## config.mk

```make
export PLATFORM = ihp-sg13g2
export DESIGN_NAME = round_timer
export DESIGN_NICKNAME = d
export VERILOG_FILES = /design/src/rtl/round_timer.sv
export SDC_FILE = /design/constraint.sdc
export NUM_CORES = 1
export LEC_CHECK = 0
export ABC_CLOCK_PERIOD_IN_PS = 1100
export CELL_PAD_IN_SITES_DETAIL_PLACEMENT = 0
export CELL_PAD_IN_SITES_GLOBAL_PLACEMENT = 2
export CORE_MARGIN = 20
export CORE_UTILIZATION = 39
export DETAILED_ROUTE_END_ITERATION = 10
export DONT_BUFFER_PORTS = 1
export GPL_TIMING_DRIVEN = 1
export HOLD_SLACK_MARGIN = 0.15
export PLACE_DENSITY_LB_ADDON = 0.25
export SETUP_SLACK_MARGIN = 0.15
export SYNTH_ARGS = -nofsm -noshare
export SYNTH_HDL_FRONTEND = slang
export SYNTH_SLANG_ARGS = --single-unit
```

## constraint.sdc

```tcl
create_clock -name masterclk -period 1.1 [get_ports masterclk]
set_input_delay 0.22 -clock masterclk [delete_from_list [all_inputs] [get_ports masterclk]]
set_output_delay 0.22 -clock masterclk [all_outputs]
set_load 0.02 [all_outputs]
```

## src/rtl/round_timer.sv

```systemverilog
// rtl/round_timer.sv - round countdown timer fed by divided clocks; optional blinking warn under WARN_BLINK_EN
module round_timer #(
  parameter int SYNC_STAGES = 2,
  parameter int SECS_W      = 6,
  parameter int WARN_SECS   = 3
) (
  input  logic              masterclk,
  input  logic              rst,
  input  logic              onehzclk,
  input  logic              fastclk,
  input  logic              start,
  input  logic [SECS_W-1:0] load_secs,
  input  logic              pause,
  input  logic              ack,
  output logic              sec_tick,
  output logic              fast_tick,
  output logic              busy,
  output logic              expired,
  output logic [SECS_W-1:0] secs_left,
  output logic              warn
);

  typedef enum logic [1:0] {IDLE, RUN, PAUSED, EXPIRED} state_t;

  localparam int WARM_W = $clog2(SYNC_STAGES + 2);

  logic [SYNC_STAGES-1:0] sec_sync_q;
  logic [SYNC_STAGES-1:0] fast_sync_q;
  logic                   sec_prev_q;
  logic                   fast_prev_q;
  logic                   sec_tick_q;
  logic                   fast_tick_q;
  logic [WARM_W-1:0]      warm_q;
  logic                   warm_done;

  state_t                 state_q;
  logic [SECS_W-1:0]      secs_left_q;
  logic                   busy_q;
  logic                   expired_q;
  logic                   in_window;

  // Ticks stay gated until the synchroniser and edge flops hold real samples,
  // so a divider output already high at reset release is not seen as an edge.
  assign warm_done = (warm_q == WARM_W'(SYNC_STAGES + 1));

  // Synchronise both divided clocks and turn their rising edges into 1-cycle ticks
  always_ff @(posedge masterclk or posedge rst) begin
    if (rst) begin
      sec_sync_q  <= '0;
      fast_sync_q <= '0;
      sec_prev_q  <= 1'b0;
      fast_prev_q <= 1'b0;
      sec_tick_q  <= 1'b0;
      fast_tick_q <= 1'b0;
      warm_q      <= '0;
    end else begin
      sec_sync_q  <= {sec_sync_q[SYNC_STAGES-2:0], onehzclk};
      fast_sync_q <= {fast_sync_q[SYNC_STAGES-2:0], fastclk};
      sec_prev_q  <= sec_sync_q[SYNC_STAGES-1];
      fast_prev_q <= fast_sync_q[SYNC_STAGES-1];
      sec_tick_q  <= warm_done & sec_sync_q[SYNC_STAGES-1] & ~sec_prev_q;
      fast_tick_q <= warm_done & fast_sync_q[SYNC_STAGES-1] & ~fast_prev_q;
      if (!warm_done) begin
        warm_q <= warm_q + 1'b1;
      end
    end
  end

  // Round FSM: start has priority over pause and tick; EXPIRED waits only for ack
  always_ff @(posedge masterclk or posedge rst) begin
    if (rst) begin
      state_q     <= IDLE;
      secs_left_q <= '0;
      busy_q      <= 1'b0;
      expired_q   <= 1'b0;
    end else begin
      case (state_q)
        IDLE, RUN, PAUSED: begin
          if (start) begin
            secs_left_q <= load_secs;
            if (load_secs == '0) begin
              state_q   <= EXPIRED;
              busy_q    <= 1'b0;
              expired_q <= 1'b1;
            end else begin
              state_q   <= RUN;
              busy_q    <= 1'b1;
              expired_q <= 1'b0;
            end
          end else if (state_q == RUN) begin
            if (pause) begin
              state_q <= PAUSED;
            end else if (sec_tick_q) begin
              if (secs_left_q <= SECS_W'(1)) begin
                secs_left_q <= '0;
                state_q     <= EXPIRED;
                busy_q      <= 1'b0;
                expired_q   <= 1'b1;
              end else begin
                secs_left_q <= secs_left_q - 1'b1;
              end
            end
          end else if (state_q == PAUSED) begin
            if (!pause) begin
              state_q <= RUN;
            end
          end
        end
        EXPIRED: begin
          if (ack) begin
            state_q   <= IDLE;
            expired_q <= 1'b0;
          end
        end
        default: begin
          state_q     <= IDLE;
          secs_left_q <= '0;
          busy_q      <= 1'b0;
          expired_q   <= 1'b0;
        end
      endcase
    end
  end

  assign in_window = (state_q == RUN) && (secs_left_q != '0) &&
                     (secs_left_q <= SECS_W'(WARN_SECS));

`ifdef WARN_BLINK_EN
  logic [7:0] blink_cnt_q;
  logic       blink_q;

  // Toggle the warn phase every 250 fast ticks while inside the warning window
  always_ff @(posedge masterclk or posedge rst) begin
    if (rst) begin
      blink_cnt_q <= '0;
      blink_q     <= 1'b0;
    end else if (!in_window) begin
      blink_cnt_q <= '0;
      blink_q     <= 1'b0;
    end else if (fast_tick_q) begin
      if (blink_cnt_q == 8'd249) begin
        blink_cnt_q <= '0;
        blink_q     <= ~blink_q;
      end else begin
        blink_cnt_q <= blink_cnt_q + 1'b1;
      end
    end
  end

  assign warn = in_window & blink_q;
`else
  assign warn = in_window;
`endif

  assign sec_tick  = sec_tick_q;
  assign fast_tick = fast_tick_q;
  assign busy      = busy_q;
  assign expired   = expired_q;
  assign secs_left = secs_left_q;

endmodule

```

**After elaboration in Yosys (flattened, before gate mapping)**

Index checks and enable logic that the tools add are counted.

- $add $sub $neg: 2
- Bitwise gates (word level): 6
- Order comparisons: 2
- Equal/unequal tests: 14
- Muxes and demuxes: 29
- Reductions and logical operators: 13

Operators with widths:

| operator | number |
|---|---|
| 2-to-1 mux 6 bit | 5 |
| 2-to-1 mux 2 bit | 9 |
| AND reduction 5 bit | 3 |
| 2-to-1 mux 1 bit | 13 |
| inequality test 3 bit (second input constant) | 4 |
| inequality test 5 bit (second input constant) | 2 |
| inequality test 4 bit (second input constant) | 2 |
| == test 2 bit (second input constant) | 3 |
| <= comparator 6 x 1 -> 1 bit (second input constant) | 1 |
| <= comparator 6 x 2 -> 1 bit (second input constant) | 1 |
| logical NOT 6 bit | 1 |
| nonzero test 2 bit | 3 |
| nonzero test 6 bit | 1 |
| subtractor 6 x 1 -> 6 bit (second input constant) | 1 |
| AND 1 bit | 4 |
| inequality test 2 bit (second input constant) | 2 |
| case mux 2 bit (2 select lines) | 1 |
| AND reduction 4 bit | 1 |
| OR reduction 3 bit | 1 |
| adder 2 x 1 -> 2 bit (second input constant) | 1 |
| == test 2 x 1 -> 1 bit (second input constant) | 1 |
| logical AND 1 bit | 2 |
| logical NOT 2 bit | 1 |
| NOT 1 bit | 2 |
| case mux 1 bit (2 select lines) | 1 |

- Logic and storage cells: 77
- Output and inout port bits: 11
- Bits in registers: 20

**Depth between registers and ports, before layout**

Gate-level depths: netlist of run 1.

- Depth after elaboration: 7
- Depth in mapped cells: 6

**Worst setup path before layout of run 1**

Ideal clock, no wire load.

- Path kind: register to output
- Start: reg secs_left_q[4], in the netlist secs_left[4]
- End: out warn
- Required time: 0.880 ns
- Arrival time: 0.843 ns
- Slack: 0.037 ns
- Cell stages (with the launch flop): 4
- Buffers on the path: 1
- Cell sequence: dfrbpq_1 or4_1 buf_2 nor4_1

- Longest elaborated chain between the ends: 3

RTL lines:

| item | RTL line | source |
|---|---|---|
| from (decl) | 37 | `logic [SECS_W-1:0] secs_left_q;` |
| from (signal assigned) | 80 | `secs_left_q <= load_secs;` |
| from (signal assigned) | 100 | `secs_left_q <= secs_left_q - 1'b1;` |
| branches (longest 2 deep; another with <= comparator 6 x 2 -> 1 bit) | - |  |
| logical AND 1 bit (*) | 125 | `assign in_window = (state_q == RUN) && (secs_left_q != '0) &&` |
| to (decl) | 20 | `output logic warn` |

Every way passes the cells marked *.

**Worst setup path in the final report of run 1**

- Start: reg secs_left_q[3], in the netlist secs_left[3]
- End: out warn

Same word-level chain as after synthesis.

==> flow_summary.json, run 1 <==
{
  "power_leakage_uw": 0.1297,
  "layout_commonest_cell": "buf_1",
  "ant_nets": 0,
  "vias": 773,
  "cpPeakStageDelay_ps": 250,
  "vdd_drop_max_v": 0.005495,
  "synthDominantCellAreaShare_pct": 58.70,
  "synth_cell_types": 22,
  "seq_area_frac_synth_pct": 58.70,
  "critPathMaxFanout": 4,
  "cts_buffers": 5,
  "drive_above_1_share_pct": 15.57,
  "clock-root-buffer": "buf_2",
  "fin_nets": 137,
  "drc": 0,
  "place_inst": 102,
  "hold_path_class": "input port to register",
  "antenna_found_initial": 0,
  "syn_area_per_cell_um2": 17.57,
  "relSlewSlack_pct": 91.96,
  "worstMarginPinSlew_ps": 201.6,
  "dieHeight_um": 105.4,
  "die-area_mm2": 0.01111,
  "clk_pin_slew_ps": 60,
  "grt_pass1_vias": 780,
  "crit_arrival_ps": 870,
  "drv_fanout": 0,
  "grt_max_degree": 13,
  "start_util_pct": 42.59,
  "hold_viol_final": 0,
  "final_cell_mix": "16 x buf_1, 15 x dfrbpq_1, 14 x o21ai_1, 9 x buf_2, 7 x inv_1",
  "rsz0062_at_grt": "true",
  "syn_nets": 108,
  "fmax_mhz": 915.5,
  "final_cell_count_no_fill": 122,
  "cts_sinks": 20,
  "grt-ovfl-total": 0,
  "status": "finished clean",
  "yosysTopAreaCell": "dfrbpq_1",
  "synth.area.top_cells": "dfrbpq_1 59%, o21ai_1 7.6%, a22oi_1 3.2%",
  "clock_latency_ps": 190,
  "worst_path_max_delay_cell": "or4_1",
  "critPathRequiredTime_ps": 880,
  "yosys_warnings": 1,
  "finalCriticalPeriod_ps": 1092,
  "setup_tns_ps": 0,
  "end_kind": "output port",
  "fp.dieW_um": 105.4,
  "crit_type": "register to output port",
  "htree_levels": 2,
  "io_pins": 24,
  "drt-total-wl_mm": 3.328,
  "critPathLaunchType": "register",
  "drtIter0Drc": 54,
  "rows": 16,
  "syn_area_mm2": 0.001669,
  "synth-seq-cells": 20,
  "grt_use_total_pct": 4.489,
  "cts_tree": "built",
  "crit_chain": "or4_1 -> nor4_2 -> buf_2",
  "numPortBuffers": 0,
  "syn-instance-count": 95,
  "finalSetupViolations": 0,
  "grt_pass1_wl_mm": 5.061,
  "final_max_slew_viol_count": 0,
  "core_mm2": 0.003919,
  "synthFlopType": "dfrbpq_1",
  "place_congestion": 0.4988,
  "diodes": 0,
  "fin_worst_skew_ps": 6.004,
  "n_tap_cell": 0,
  "p_per_area_mw_per_mm2": 1128,
  "syn2layout_area_growth_pct": 17.28,
  "first_pass_iters": 4,
  "hpwl_mm": 2.394,
  "maxCapViolCount": 0,
  "avgViaCountPerCell": 6.336,
  "fin_crit_sh_pct": 99.30,
  "routedWlPerCell_um": 27.28,
  "clockBufferDepth": 2
}
## per-stage QoR
stage | hold WS (ps) | setup slack [ps] | area, um^2 | power [uW] | util [%]
2_1_floorplan | 183.6 | 145.8 | 1680 | 1710 | -
3_3_place_gp | 184.1 | 78.86 | 1727 | 1864 | 44.07
5_1_grt | 156.7 | -53.01 | 1958 | 2337 | 49.95
3_5_place_dp | 184.2 | 101.5 | 1727 | 1857 | 44.07
6_report | 160.0 | 7.738 | 1958 | 2209 | 49.95
4_1_cts | 154.1 | -9.527 | 1863 | 2116 | 47.55
## cells by family after synthesis
logic type,after synthesis,share of synthesized area (%)
simple gates,40,22.39
flops,20,58.70
buf+inv,11,4.566
compound gates,24,14.34
## repair_timing
item,in CTS,in global routing
hold endpoints to repair,6,0
hold buffers,5,0
setup endpoints to repair,3,9
pin swaps,1,7
gates resized for setup,1,9
setup buffers,1,9
## synth_stat cells (all sizes together), types with 4 or more instances
master / number
nor2: 5
o21ai: 14
nor3: 5
buf: 4
nand2b: 4
inv: 7
and2: 4
dfrbpq: 20
a22oi: 5
nand2: 6
nor2b: 4
## path summary, 6_finish.rpt
check / from / to / slack (ps) / cells past startpoint
worst min register to register: fast_sync_q[0] / fast_sync_q[1] / 200 / 0
min in group asynchronous: rst / secs_left[2] / 300 / 1
max in group asynchronous: rst / fast_sync_q[0] / 600 / 2
worst min-delay path: load_secs[3] / secs_left[3] / 160 / 2
worst max register to register: secs_left[3] / state_q[1] / 40 / 5
worst max-delay path: secs_left[3] / warn / 8 / 3
## metal layers
layer   wire length [um]  part of all wire [%]  vias to the layer above  GRT usage (%)
Metal5                 0                     0                        -              0
Metal1                 -                     -                      404              -
Metal2              1608                    48                      358          10.25
Metal3              1679                    50                       11          7.968
Metal4                39                   1.2                        0              0
## power by group
part / total (uW) / internal [uW] / switching, uW
Clock: 238 / 90.3 / 147
Sequential: 1340 / 1220 / 120
Combinational: 632 / 272 / 360
Total: 2210 / 1580 / 626
## registers in the layout, indices dropped and copies added (netlist names), 2 cells and up
register / flops
fast_sync_q: 2
sec_sync_q: 2
state_q: 2
secs_left: 6
warm_q: 2
## worst max-delay path: cells and delay by family, from the launching register on
kind	cells	cell delay (ps)
flops	1	210
simple gates	2	350
buf+inv	1	130
## layout make-up
cell class / count / area (um^2)
clock buffer: 5 / 45.36
multi-input combinational: 64 / 627.8
inverter: 7 / 38.10
timing repair buffer: 26 / 257.6
sequential: 20 / 988.8
fill: 242 / 1961
Power figures use the tool's default switching activity.
==> inputs of run 2 (changes only) <==
--- a/config.mk
+++ b/config.mk
@@ -5,11 +5,12 @@
 export SDC_FILE = /design/constraint.sdc
 export NUM_CORES = 1
 export LEC_CHECK = 0
-export ABC_CLOCK_PERIOD_IN_PS = 1100
+export ABC_CLOCK_PERIOD_IN_PS = 1400
+export CAP_MARGIN = 20
 export CELL_PAD_IN_SITES_DETAIL_PLACEMENT = 0
 export CELL_PAD_IN_SITES_GLOBAL_PLACEMENT = 2
-export CORE_MARGIN = 20
-export CORE_UTILIZATION = 39
+export CORE_MARGIN = 35
+export CORE_UTILIZATION = 42
 export DETAILED_ROUTE_END_ITERATION = 10
 export DONT_BUFFER_PORTS = 1
 export GPL_TIMING_DRIVEN = 1
==> constraint.sdc (replaced) <==
create_clock -name masterclk -period 1.4 [get_ports masterclk]
set_input_delay 0.28 -clock masterclk [delete_from_list [all_inputs] [get_ports masterclk]]
set_output_delay 0.28 -clock masterclk [all_outputs]
set_load 0.02 [all_outputs]
==> run 2 against run 1 <==
  * Count of clock-buffer cells in the layout is the same
  * Largest cell class unchanged
  * Die area grew 59%
  * Routed wire length grew 4.1%
  * Clock power shrank 19%
  * Critical path type unchanged
==> flow_summary.json, run 2 (synthesis results as in run 1) <==
{
  "status": "finished clean",
  "core_mm2": 0.003565,
  "final_cell_mix": "17 x dfrbpq_1, 14 x o21ai_1, 7 x inv_1, 7 x buf_1",
  "cts_sinks": 20,
  "place_congestion": 0.5065,
  "avgViaCountPerCell": 6.598,
  "clk_pin_slew_ps": 70,
  "p_per_area_mw_per_mm2": 911.2,
  "crit_arrival_ps": 910,
  "finalCriticalPeriod_ps": 1192,
  "rsz0062_at_grt": "true",
  "layout_commonest_cell": "dfrbpq_1",
  "drive_above_1_share_pct": 10.28,
  "antenna_found_initial": 0,
  "finalSetupViolations": 0,
  "fin_worst_skew_ps": 11.19,
  "hpwl_mm": 2.730,
  "drv_fanout": 0,
  "critPathMaxFanout": 4,
  "die-area_mm2": 0.01770,
  "power_leakage_uw": 0.1169,
  "grt_use_total_pct": 2.745,
  "first_pass_iters": 4,
  "rows": 15,
  "cts_buffers": 5,
  "vdd_drop_max_v": 0.007986,
  "place_ws_ps": 261.7,
  "nFillCells": 215,
  "io_pins": 24,
  "grt_max_degree": 13,
  "maxCapViolCount": 0,
  "routedWlPerCell_um": 32.38,
  "dieHeight_um": 133.0,
  "place_area_mm2": 0.001682,
  "clock-root-buffer": "buf_2",
  "numPortBuffers": 0,
  "start_util_pct": 46.82,
  "critPathRequiredTime_ps": 1120,
  "drc": 0,
  "crit_type": "register to output port",
  "vias": 706,
  "fp.dieW_um": 133.0,
  "relSlewSlack_pct": 91.74,
  "setup_tns_ps": 0,
  "ant_nets": 0,
  "final_max_slew_viol_count": 0,
  "end_kind": "output port",
  "hold_path_class": "register to register",
  "syn2layout_area_growth_pct": 7.935,
  "fin_crit_sh_pct": 85.15,
  "critPathLaunchType": "register",
  "drtIter0Drc": 55,
  "htree_levels": 2,
  "diodes": 0,
  "drt-total-wl_mm": 3.465,
  "cts_tree": "built",
  "worstMarginPinSlew_ps": 207.0,
  "fmax_mhz": 838.9,
  "largest_reg_flops": 6,
  "grt-ovfl-total": 0,
  "n_tap_cell": 0,
  "post-route-worst-setup-slack_ps": 207.9,
  "grt_pass1_vias": 723,
  "grt_pass1_wl_mm": 5.256,
  "clockBufferDepth": 2,
  "hold_viol_final": 0,
  "fin_nets": 122,
  "clock_latency_ps": 190,
  "design_area_mm2": 0.001802,
  "whs_ps": 188.3
}
-- run 2: cell types whose count changed in the layout (fill, tap and decap cells not counted), sizes merged --
| cell | before | now |
|---|---|---|
| buf | 26 | 13 |
| dlygate4sd3 | 5 | 3 |
-- run 2: critical path, cell delays in order (launching register included) --
cell	delay (ps)
dfrbpq_2	240
or4_1	250
nor4_2	100
buf_2	130
-- run 2: final cells by class --
type,instances,area [um^2],share of cell area [%]
multi-input combinational,64,624.2,34.64
inverter,7,38.10,2.115
timing repair buffer,11,108.9,6.042
clock buffer,5,45.36,2.518
sequential,20,985.2,54.68
-- run 2: timing repair --
item                       4_1_cts  5_1_grt
hold endpoints to repair         2        2
setup buffers                    1        0
hold buffers                     2        1
pin swaps                        1        1
gates resized for setup          1        4
setup endpoints to repair        1        1
-- run 2: final timing paths --
path	from	to	slack, ps	cells past startpoint
min in group asynchronous	rst	secs_left[5]	390	1
max reg2reg	secs_left[3]	state_q[1]	330	5
min reg2reg	sec_sync_q[0]	sec_sync_q[1]	190	0
max in group asynchronous	rst	fast_tick	730	2
max	secs_left[3]	warn	210	3
min	sec_sync_q[0]	sec_sync_q[1]	190	0
-- run 2: per-layer routing --
layer / wire, um / global-route usage, % / vias to the layer above / part of all wire (%)
Metal4: 15 / 0 / 0 / 0.43
Metal2: 1643 / 5.619 / 327 / 47
Metal1: - / - / 372 / -
Metal3: 1806 / 5.359 / 7 / 52
Metal5: 0 / 0 / - / 0
-- run 2: per-stage QoR --
stage / utilization (%) / cells / power, uW
floorplan: - / 95 / 1338
global placement: 47.18 / 98 / 1438
detailed placement: 47.18 / 98 / 1445
CTS: 49.62 / 106 / 1642
global route: 50.53 / 107 / 1740
finish: 50.53 / 107 / 1642
-- run 2: where the power goes --
part | switching [uW] | internal [uW]
clock | 122 | 71.3
sequential | 141 | 954
combinational | 213 | 141
total | 476 | 1170
==> inputs of run 3 (changes only) <==
--- a/config.mk
+++ b/config.mk
@@ -5,12 +5,12 @@
 export SDC_FILE = /design/constraint.sdc
 export NUM_CORES = 1
 export LEC_CHECK = 0
-export ABC_CLOCK_PERIOD_IN_PS = 1400
+export ABC_CLOCK_PERIOD_IN_PS = 1200
 export CAP_MARGIN = 20
 export CELL_PAD_IN_SITES_DETAIL_PLACEMENT = 0
 export CELL_PAD_IN_SITES_GLOBAL_PLACEMENT = 2
 export CORE_MARGIN = 35
-export CORE_UTILIZATION = 42
+export CORE_UTILIZATION = 39
 export DETAILED_ROUTE_END_ITERATION = 10
 export DONT_BUFFER_PORTS = 1
 export GPL_TIMING_DRIVEN = 1
==> constraint.sdc (replaced) <==
create_clock -name masterclk -period 1.2 [get_ports masterclk]
set_input_delay 0.24 -clock masterclk [delete_from_list [all_inputs] [get_ports masterclk]]
set_output_delay 0.24 -clock masterclk [all_outputs]
set_load 0.02 [all_outputs]
==> run 3 against run 2 <==
  * Final cell count increased by 4.7%
  * Clock power up 11%
  * Utilization fell by 3.7 points
  * Register-to-register slack lost 150 ps
==> flow_summary.json, run 3 (synthesis results as in run 1) <==
{
  "grt_pass1_wl_mm": 5.198,
  "clock-root-buffer": "buf_2",
  "routedWlPerCell_um": 30.97,
  "regToRegSetupSlack_ps": 180,
  "cts_buffers": 5,
  "maxCapViolCount": 0,
  "hpwl_mm": 2.817,
  "io_pins": 24,
  "worstMarginPinSlew_ps": 229.6,
  "crit_chain": "or4_1 -> nor4_2 -> buf_2",
  "drt-total-wl_mm": 3.469,
  "r2r_end": "secs_left[4]",
  "n_tap_cell": 0,
  "start_util_pct": 42.28,
  "end_kind": "output port",
  "diodes": 0,
  "ff_latch_area_um2": 979.8,
  "wl_metal4_um": 31,
  "antenna_found_initial": 0,
  "syn2layout_area_growth_pct": 10.87,
  "drt-metal2-wl_mm": 1.631,
  "hold_path_class": "input port to register",
  "post-route-worst-setup-slack_ps": 127.4,
  "grt_max_degree": 13,
  "clockBufferDepth": 2,
  "ant_nets": 0,
  "reg2reg_depth": 5,
  "clock_latency_ps": 180,
  "critPathLaunchType": "register",
  "hold_viol_final": 0,
  "power_leakage_uw": 0.1379,
  "path_buf_inv": 1,
  "fp.dieW_um": 135.4,
  "cts_sinks": 20,
  "fin_crit_sh_pct": 89.38,
  "numPortBuffers": 0,
  "worst_path_max_delay_cell": "or4_1",
  "status": "finished clean",
  "rsz0062_at_grt": "true",
  "finalCriticalPeriod_ps": 1073,
  "fin_worst_skew_ps": 5.611,
  "critPathLaunch": "secs_left[3]",
  "crit_type": "register to output port",
  "htree_levels": 2,
  "cpPeakStageDelay_ps": 230,
  "grt_use_total_pct": 2.719,
  "grt-ovfl-total": 0,
  "place_congestion": 0.5099,
  "p_per_area_mw_per_mm2": 1047,
  "drtIter0Drc": 52,
  "place_ws_ps": 216.4,
  "die-area_mm2": 0.01834,
  "nFillCells": 242,
  "drive_above_1_share_pct": 10.71,
  "drv_fanout": 0,
  "final_max_slew_viol_count": 0,
  "setup_tns_ps": 0,
  "critPathRequiredTime_ps": 960,
  "critical-path-top-delay-family": "simple AND/OR/NAND/NOR gates",
  "first_pass_iters": 4,
  "vdd_drop_max_v": 0.004245,
  "multi_input_area_um2": 631.4,
  "crit_arrival_ps": 830,
  "relSlewSlack_pct": 90.84,
  "finalSetupViolations": 0,
  "rows": 16,
  "cp.depth": 3,
  "layout_commonest_cell": "dfrbpq_1",
  "r2r_start": "secs_left[3]",
  "dieHeight_um": 135.4,
  "final_cell_mix": "20 x dfrbpq_1, 14 x o21ai_1, 9 x buf_1, 8 x buf_2, 7 x inv_1",
  "avgViaCountPerCell": 6.375,
  "fin_nets": 127,
  "core_mm2": 0.003948,
  "largest_reg_flops": 6,
  "endpoint": "warn",
  "drc": 0,
  "fmax_mhz": 932.3,
  "vias": 714,
  "critPathMaxFanout": 2,
  "clk_pin_slew_ps": 60,
  "grt_pass1_vias": 726,
  "cts_tree": "built",
  "wl_metal3_mm": 1.806
}
[run 3: changes by cell type in the layout (fill, tap and decap cells not counted), sizes merged]
| cell | previous run | this run |
|---|---|---|
| buf | 13 | 18 |
[run 3: routing by layer]
layer / up-vias / GRT usage (%) / share of wire, %
Metal5: - / 0 / 0
Metal4: 0 / 0 / 0.89
Metal3: 12 / 5.118 / 52
Metal2: 318 / 5.808 / 47
Metal1: 384 / - / -
[run 3: repair_timing]
| item | in CTS | in global routing |
|---|---|---|
| resized for setup | 1 | 3 |
| setup buffers | 1 | 1 |
| hold buffers | 3 | 0 |
| pin swaps | 1 | 2 |
| hold endpoints to repair | 4 | 0 |
| endpoints found under the setup margin | 1 | 4 |
[run 3: worst register-to-register path, stage by stage, from the launching register on]
cell,delay [ps]
dfrbpq_1,190
buf_1,140
or4_1,280
and2_1,100
o21ai_1,100
nand3_1,100
[run 3: worst min-delay path by stage]
stage,from,endpoint,slack (ps),cells past startpoint
floorplan,fast_sync_q[0],fast_sync_q[1],180,0
global placement,fast_sync_q[0],fast_sync_q[1],180,0
detailed placement,fast_sync_q[0],fast_sync_q[1],180,0
CTS,load_secs[4],secs_left[4],180,2
global route,load_secs[4],secs_left[4],160,2
finish,load_secs[4],secs_left[4],180,2
[run 3: per-stage QoR]
| stage | instance area (um^2) | hold WS, ps | power, uW | util (%) | instances |
|---|---|---|---|---|---|
| 5_1_grt | 1851 | 163.6 | 2047 | 46.88 | 112 |
| 4_1_cts | 1829 | 175.7 | 1942 | 46.32 | 111 |
| 6_report | 1851 | 183.2 | 1938 | 46.88 | 112 |
| 3_3_place_gp | 1725 | 183.9 | 1720 | 43.70 | 102 |
| 2_1_floorplan | 1680 | 183.6 | 1567 | - | 95 |
| 3_5_place_dp | 1725 | 184.2 | 1719 | 43.70 | 102 |
[run 3: cell type report]
class                   count  share of cell area (%)
flip-flops and latches     20                   52.94
repair buffers             16                   8.431
clock buffers               5                   2.451
multi-input cells          64                   34.12
inverters                   7                   2.059
[run 3: report_power, final]
part | total [uW] | internal, uW | switching (uW)
sequential | 1210 | 1100 | 103
combinational | 518 | 191 | 327
clock | 214 | 82.9 | 131
